<file path="src/rtl/pc_gen_if.sv">
// Fetch-side bundle between the execute stage and the PC generator.
// The execute stage drives redirects and BTB training; pc_gen returns the fetch PC and prediction.
interface pc_gen_if #(
  parameter int XLEN = 32
);
  logic            stall;
  logic            redirect_valid;
  logic [XLEN-1:0] redirect_pc;
  logic            upd_valid;
  logic [XLEN-1:0] upd_pc;
  logic [XLEN-1:0] upd_target;
  logic            upd_taken;
  logic [XLEN-1:0] pc;
  logic            pred_taken;
  logic [XLEN-1:0] pred_target;

  modport master (
    output stall, redirect_valid, redirect_pc,
    output upd_valid, upd_pc, upd_target, upd_taken,
    input  pc, pred_taken, pred_target
  );

  modport slave (
    input  stall, redirect_valid, redirect_pc,
    input  upd_valid, upd_pc, upd_target, upd_taken,
    output pc, pred_taken, pred_target
  );
endinterface

</file>
<file path="src/rtl/pc_gen.sv">
// Fetch PC generator with a direct-mapped BTB and 2-bit saturating direction counters.
// Redirect beats stall, stall beats prediction, prediction beats sequential fetch.
module pc_gen #(
  parameter int              XLEN      = 32,
  parameter int              BTB_DEPTH = 16,
  parameter logic [XLEN-1:0] RESET_PC  = '0
) (
  input  logic     clk,
  input  logic     rst,
  pc_gen_if.slave  bus
);
  localparam int IDX  = $clog2(BTB_DEPTH);
  localparam int TAGW = XLEN - IDX - 2;

  logic [XLEN-1:0] r_pc;
  logic            r_valid  [BTB_DEPTH];
  logic [TAGW-1:0] r_tag    [BTB_DEPTH];
  logic [XLEN-1:0] r_target [BTB_DEPTH];
  logic [1:0]      r_ctr    [BTB_DEPTH];

  logic [IDX-1:0]  w_lk_idx;
  logic [TAGW-1:0] w_lk_tag;
  logic            w_lk_hit;
  logic            w_pred_taken;
  logic [XLEN-1:0] w_pred_target;
  logic [XLEN-1:0] w_pc_raw;
  logic [XLEN-1:0] w_pc_nxt;
  logic [IDX-1:0]  w_up_idx;
  logic [TAGW-1:0] w_up_tag;
  logic            w_up_hit;
  logic [1:0]      w_up_ctr;
  logic [1:0]      w_ctr_nxt;
  logic            w_unused;

  // Lookup reads registered BTB state only, so a same-cycle update is not bypassed.
  assign w_lk_idx      = r_pc[IDX+1:2];
  assign w_lk_tag      = r_pc[XLEN-1:IDX+2];
  assign w_lk_hit      = r_valid[w_lk_idx] && (r_tag[w_lk_idx] == w_lk_tag);
  assign w_pred_taken  = w_lk_hit && r_ctr[w_lk_idx][1];
  assign w_pred_target = w_pred_taken ? r_target[w_lk_idx] : '0;

  always_comb begin
    w_pc_raw = r_pc + XLEN'(4);
    if (bus.redirect_valid) begin
      w_pc_raw = bus.redirect_pc;
    end else if (bus.stall) begin
      w_pc_raw = r_pc;
    end else if (w_pred_taken) begin
      w_pc_raw = w_pred_target;
    end
  end

  assign w_pc_nxt = w_pc_raw & ~XLEN'(3);

  assign w_up_idx = bus.upd_pc[IDX+1:2];
  assign w_up_tag = bus.upd_pc[XLEN-1:IDX+2];
  assign w_up_hit = r_valid[w_up_idx] && (r_tag[w_up_idx] == w_up_tag);
  assign w_up_ctr = r_ctr[w_up_idx];

  always_comb begin
    w_ctr_nxt = w_up_ctr;
    if (bus.upd_taken) begin
      if (w_up_ctr != 2'b11) w_ctr_nxt = w_up_ctr + 2'd1;
    end else begin
      if (w_up_ctr != 2'b00) w_ctr_nxt = w_up_ctr - 2'd1;
    end
  end

  assign w_unused = ^bus.upd_pc[1:0];

  always_ff @(posedge clk or negedge rst) begin
    if (!rst) begin
      r_pc <= RESET_PC & ~XLEN'(3);
      for (int i = 0; i < BTB_DEPTH; i++) begin
        r_valid[i]  <= 1'b0;
        r_tag[i]    <= '0;
        r_target[i] <= '0;
        r_ctr[i]    <= 2'b00;
      end
    end else begin
      r_pc <= w_pc_nxt;
      if (bus.upd_valid) begin
        if (w_up_hit) begin
          r_ctr[w_up_idx] <= w_ctr_nxt;
          if (bus.upd_taken) r_target[w_up_idx] <= bus.upd_target;
        end else if (bus.upd_taken) begin
          // Allocation evicts whatever aliased entry sat at this index.
          r_valid[w_up_idx]  <= 1'b1;
          r_tag[w_up_idx]    <= w_up_tag;
          r_target[w_up_idx] <= bus.upd_target;
          r_ctr[w_up_idx]    <= 2'b10;
        end
      end
    end
  end

  assign bus.pc          = r_pc;
  assign bus.pred_taken  = w_pred_taken;
  assign bus.pred_target = w_pred_target;
endmodule

</file>
<file path="src/flat_wrapper.sv">
// flat-port wrapper written by rule: the top's interface ports become plain ports
module pc_gen_flat 
#(
  parameter int              XLEN      = 32,
  parameter int              BTB_DEPTH = 16,
  parameter logic [XLEN-1:0] RESET_PC  = '0
)
  (clk, rst, bus_stall, bus_redirect_valid, bus_redirect_pc, bus_upd_valid, bus_upd_pc, bus_upd_target, bus_upd_taken, bus_pc, bus_pred_taken, bus_pred_target);
  pc_gen_if #(.XLEN(XLEN)) bus_i ();
  input  logic clk;
  input  logic rst;
  input wire logic [$bits(bus_i.stall)-1:0] bus_stall;
  input wire logic [$bits(bus_i.redirect_valid)-1:0] bus_redirect_valid;
  input wire logic [$bits(bus_i.redirect_pc)-1:0] bus_redirect_pc;
  input wire logic [$bits(bus_i.upd_valid)-1:0] bus_upd_valid;
  input wire logic [$bits(bus_i.upd_pc)-1:0] bus_upd_pc;
  input wire logic [$bits(bus_i.upd_target)-1:0] bus_upd_target;
  input wire logic [$bits(bus_i.upd_taken)-1:0] bus_upd_taken;
  output wire logic [$bits(bus_i.pc)-1:0] bus_pc;
  output wire logic [$bits(bus_i.pred_taken)-1:0] bus_pred_taken;
  output wire logic [$bits(bus_i.pred_target)-1:0] bus_pred_target;
  assign bus_i.stall = bus_stall;
  assign bus_i.redirect_valid = bus_redirect_valid;
  assign bus_i.redirect_pc = bus_redirect_pc;
  assign bus_i.upd_valid = bus_upd_valid;
  assign bus_i.upd_pc = bus_upd_pc;
  assign bus_i.upd_target = bus_upd_target;
  assign bus_i.upd_taken = bus_upd_taken;
  assign bus_pc = bus_i.pc;
  assign bus_pred_taken = bus_i.pred_taken;
  assign bus_pred_target = bus_i.pred_target;
  pc_gen #(.XLEN(XLEN), .BTB_DEPTH(BTB_DEPTH), .RESET_PC(RESET_PC)) u_core (.clk(clk), .rst(rst), .bus(bus_i));
endmodule
</file>
<file path="config.mk">
export PLATFORM = ihp-sg13g2
export DESIGN_NAME = pc_gen_flat
export DESIGN_NICKNAME = d
export VERILOG_FILES = /design/src/rtl/pc_gen_if.sv /design/src/rtl/pc_gen.sv /design/src/flat_wrapper.sv
export SDC_FILE = /design/constraint.sdc
export NUM_CORES = 2
export LEC_CHECK = 0
export BUFFER_PORTS_ARGS = -buffer_cell sg13g2_buf_4
export CORE_AREA = 20 20 506 509
export DETAILED_ROUTE_END_ITERATION = 6
export DIE_AREA = 0 0 526 529
export HOLD_SLACK_MARGIN = 0.12
export SETUP_SLACK_MARGIN = 0.4
export SLEW_MARGIN = 15
export SYNTH_ARGS = -nofsm -noshare
export SYNTH_HDL_FRONTEND = slang
export SYNTH_SLANG_ARGS = --single-unit
</file>
<file path="constraint.sdc">
create_clock -name clk -period 4.3 [get_ports clk]
set_input_delay 0.215 -clock clk [delete_from_list [all_inputs] [get_ports clk]]
set_output_delay 0.215 -clock clk [all_outputs]
set_load 0.02 [all_outputs]
</file>
==> reports/qor.yml <==
status: "finished, violations left"
violations: "fanout limit"
ios: 167
grt_max_degree: 17
synth_seq_cells: 1006
drtPass1Iterations: 5
ys_seq_area_frac: 0.512
hp-class: "in2reg"
overflow: 0
rsz0062_at_grt: "true"
finalPower_mw: 29.0
gp_congestion: 0.518
fin_tns_setup_ps: 0
r2r_setup_slack_ps: 1010
crit_arrival_ps: 3510
cts.clk_slew.worst_paths_ps: 20
synth.largest_area_cell: "dfrbpq_1"
worst_pin_slew_ps: 726
placeableCoreArea_mm2: 0.235
grt_use_total: 0.0994
synth_area_per_cell_um2: 26.3
placed_area_mm2: 0.0978
fill_cells: 12600
period_needed_ps: 3730
busiest_layer: "Metal2"
vias_per_cell: 7.59
grt_pass1_vias: 35600
peakVddDrop_mv: 4.09
routed_wl_mm: 219
n_tap_cell: 0
drtIter0Drc: 1841
fanout_violations: 1
cts_buffer_depth: 4
start_util: 0.410
numPortBuffers: 160
finalClockSkew_ps: 19.8
grt_first_pass_wirelength_mm: 312
syn-cell-area_mm2: 0.0963
critPathKind: "reg2out"
grt_util_metal2: 0.223
r2r_end: "u_core.bus.pc[24]"
cp.required_ps: 4090
ys.flop_type: "dfrbpq_1"
antenna_found_initial: 2
cts_sinks: 1006
diodes: 0
clk_latency_ps: 420
max_slew_margin: 0.710
cts_buffers: 175
rr_startpoint: "u_core.bus.pc[3]"
finalInstanceArea_mm2: 0.107
die_area_mm2: 0.278
area_delta_synth_final_pct: 11.6
cap_violations: 0
grt_use_metal3: 0.177
hpwl_mm: 163
ys_warn_count: 1
cts_tree: "built"
final_util: 0.457
setup_slack_ps: 574
powerDensity_mw_per_mm2: 270
cts_max_level: 5
min_from: "bus_upd_pc[7]"
max_freq_mhz: 268
syn_inst: 3657
min_to: "u_core.r_tag[183]"
cts_root_buffer: "buf_16"
vias: 32700
synth.top_cell.area_share: 0.512
grt_use_metal4: 0.000846
start_kind: "flop"
slew_violations: 0
ys_types: 37
die_h_um: 529
hold_viol_final: 0
num_rows: 128
wl_per_cell_um: 50.8
pre_cts_ws_ps: 587
holdPathStages: 3
drive_gt1_frac: 0.101
antenna_left: 0
r2r_cells: 15
synthTopCellsByArea: "dfrbpq_1, mux2_1, mux4_1"
p_leak_nw: 8860
post-route-period-util: 0.867
fin_nets: 4415
setup_viol: 0
die_x_um: 526
cp-end-kind: "output port"
drc: 0
crit_fanout: 8
## per-stage QoR
stage / instances / hold slack (ps)
finish: 4314 / 199
global route: 4314 / 127
CTS: 4312 / 126
detailed placement: 4038 / 291
global placement: 4038 / 289
floorplan: 3658 / 273
## where the power goes
group	internal, mW	switching [mW]	total (mW)
Combinational	2.51	1.71	4.22
Sequential	15.0	0.808	15.8
Clock	5.99	2.99	8.99
## cell type report
cell class / instances / area (um^2) / share of cell area
Sequential cell: 1006 / 49300 / 0.459
Inverter: 63 / 350 / 0.00326
Clock inverter: 1 / 7.26 / 0.0000675
Multi-Input combinational cell: 2158 / 40900 / 0.381
Tie cell: 2 / 14.5 / 0.000135
Timing Repair Buffer: 907 / 8880 / 0.0826
Clock buffer: 177 / 8030 / 0.0747
## registers in the layout, indices dropped and copies added (netlist names)
name	count
u_core.bus.pc	30
u_core.r_target	512
u_core.r_tag	416
u_core.r_ctr	32
u_core.r_valid	16
## worst max path at each step
stage	endpoint	from	cells past startpoint
after floorplan	bus_pred_target[10]	u_core.bus.pc[2]	14
after CTS	bus_pred_target[25]	u_core.bus.pc[3]	14
after global routing	bus_pred_target[27]	u_core.bus.pc[4]	13
after detailed placement	u_core.r_tag[78]	bus_upd_pc[2]	15
final	bus_pred_target[25]	u_core.bus.pc[3]	14
after global placement	u_core.r_tag[78]	bus_upd_pc[2]	15
## placed cells by master, fill, tap and decap left out
master / synthesis / layout
nand4_1: 28 / 28
o21ai_1: 58 / 58
nand3_1: 47 / 47
a21oi_2: 1 / 1
a22oi_1: 54 / 54
and3_1: 6 / 6
a221oi_1: 17 / 17
nor4_1: 15 / 15
inv_1: 59 / 59
buf_16: 38 / 177
nor4_2: 2 / 2
buf_4: 38 / 172
dfrbpq_1: 1006 / 1003
a21oi_1: 19 / 19
nand2b_2: 10 / 10
nand2_1: 47 / 47
and4_1: 13 / 13
a21o_1: 11 / 11
nand3b_1: 6 / 6
nor2b_1: 65 / 65
xnor2_1: 53 / 53
tielo: 1 / 2
buf_8: 53 / 4
nand2b_1: 48 / 48
buf_1: 257 / 574
mux4_1: 361 / 361
and2_1: 27 / 27
inv_2: 4 / 5
dfrbpq_2: 0 / 3
nor2b_2: 1 / 1
or4_1: 5 / 5
dlygate4sd3_1: 0 / 96
or2_1: 24 / 24
xor2_1: 24 / 24
buf_2: 43 / 61
nor2_1: 76 / 76
nor3_1: 24 / 24
or3_1: 5 / 5
mux2_1: 1111 / 1111
## per-layer routing
metal | wire length [um] | vias up
Metal5 | 248 | -
Metal4 | 3800 | 18
Metal3 | 108000 | 521
Metal2 | 107000 | 16200
Metal1 | - | 16000
## cell families (layout without fill, tap and decap cells)
logic type | Yosys count | after routing | synth area share
compound gates | 160 | 160 | 0.0175
xor+xnor | 77 | 77 | 0.0116
buf+inv | 492 | 1148 | 0.0637
flops | 1006 | 1006 | 0.512
mux | 1472 | 1472 | 0.352
other cells | 1 | 2 | 0.0000754
simple gates | 449 | 449 | 0.0433
## synthesized netlist by cell type, types with 13 or more instances
master    count
nor3_1       24
buf_8        53
or2_1        24
nor2b_1      65
and2_1       27
buf_2        43
a22oi_1      54
buf_1       257
o21ai_1      58
nor2_1       76
a21oi_1      19
nand3_1      47
xnor2_1      53
nand2_1      47
nand4_1      28
mux2_1     1111
xor2_1       24
inv_1        59
and4_1       13
buf_4        38
nor4_1       15
buf_16       38
nand2b_1     48
dfrbpq_1   1006
mux4_1      361
a221oi_1     17
## what timing repair did
item | 4_1_cts | 5_1_grt
resized for setup | 6 | 6
setup buffers | 1 | 1
endpoints found under the setup margin | 27 | 27
pin swaps | 1 | 1
hold buffers | 95 | 1
hold endpoints to repair | 548 | 1
## worst max-delay path: stages, from the launching register on
cell and delay, ps:
dfrbpq_2 350, buf_1 270, buf_1 320, nor2b_1 230, nor2b_1 120, or3_1 220
or3_1 180, and2_1 90, nor4_1 210, nand4_1 240, buf_2 200, buf_1 200
buf_2 200, nor2b_1 120, buf_4 140
Power figures use the tool's default switching activity.
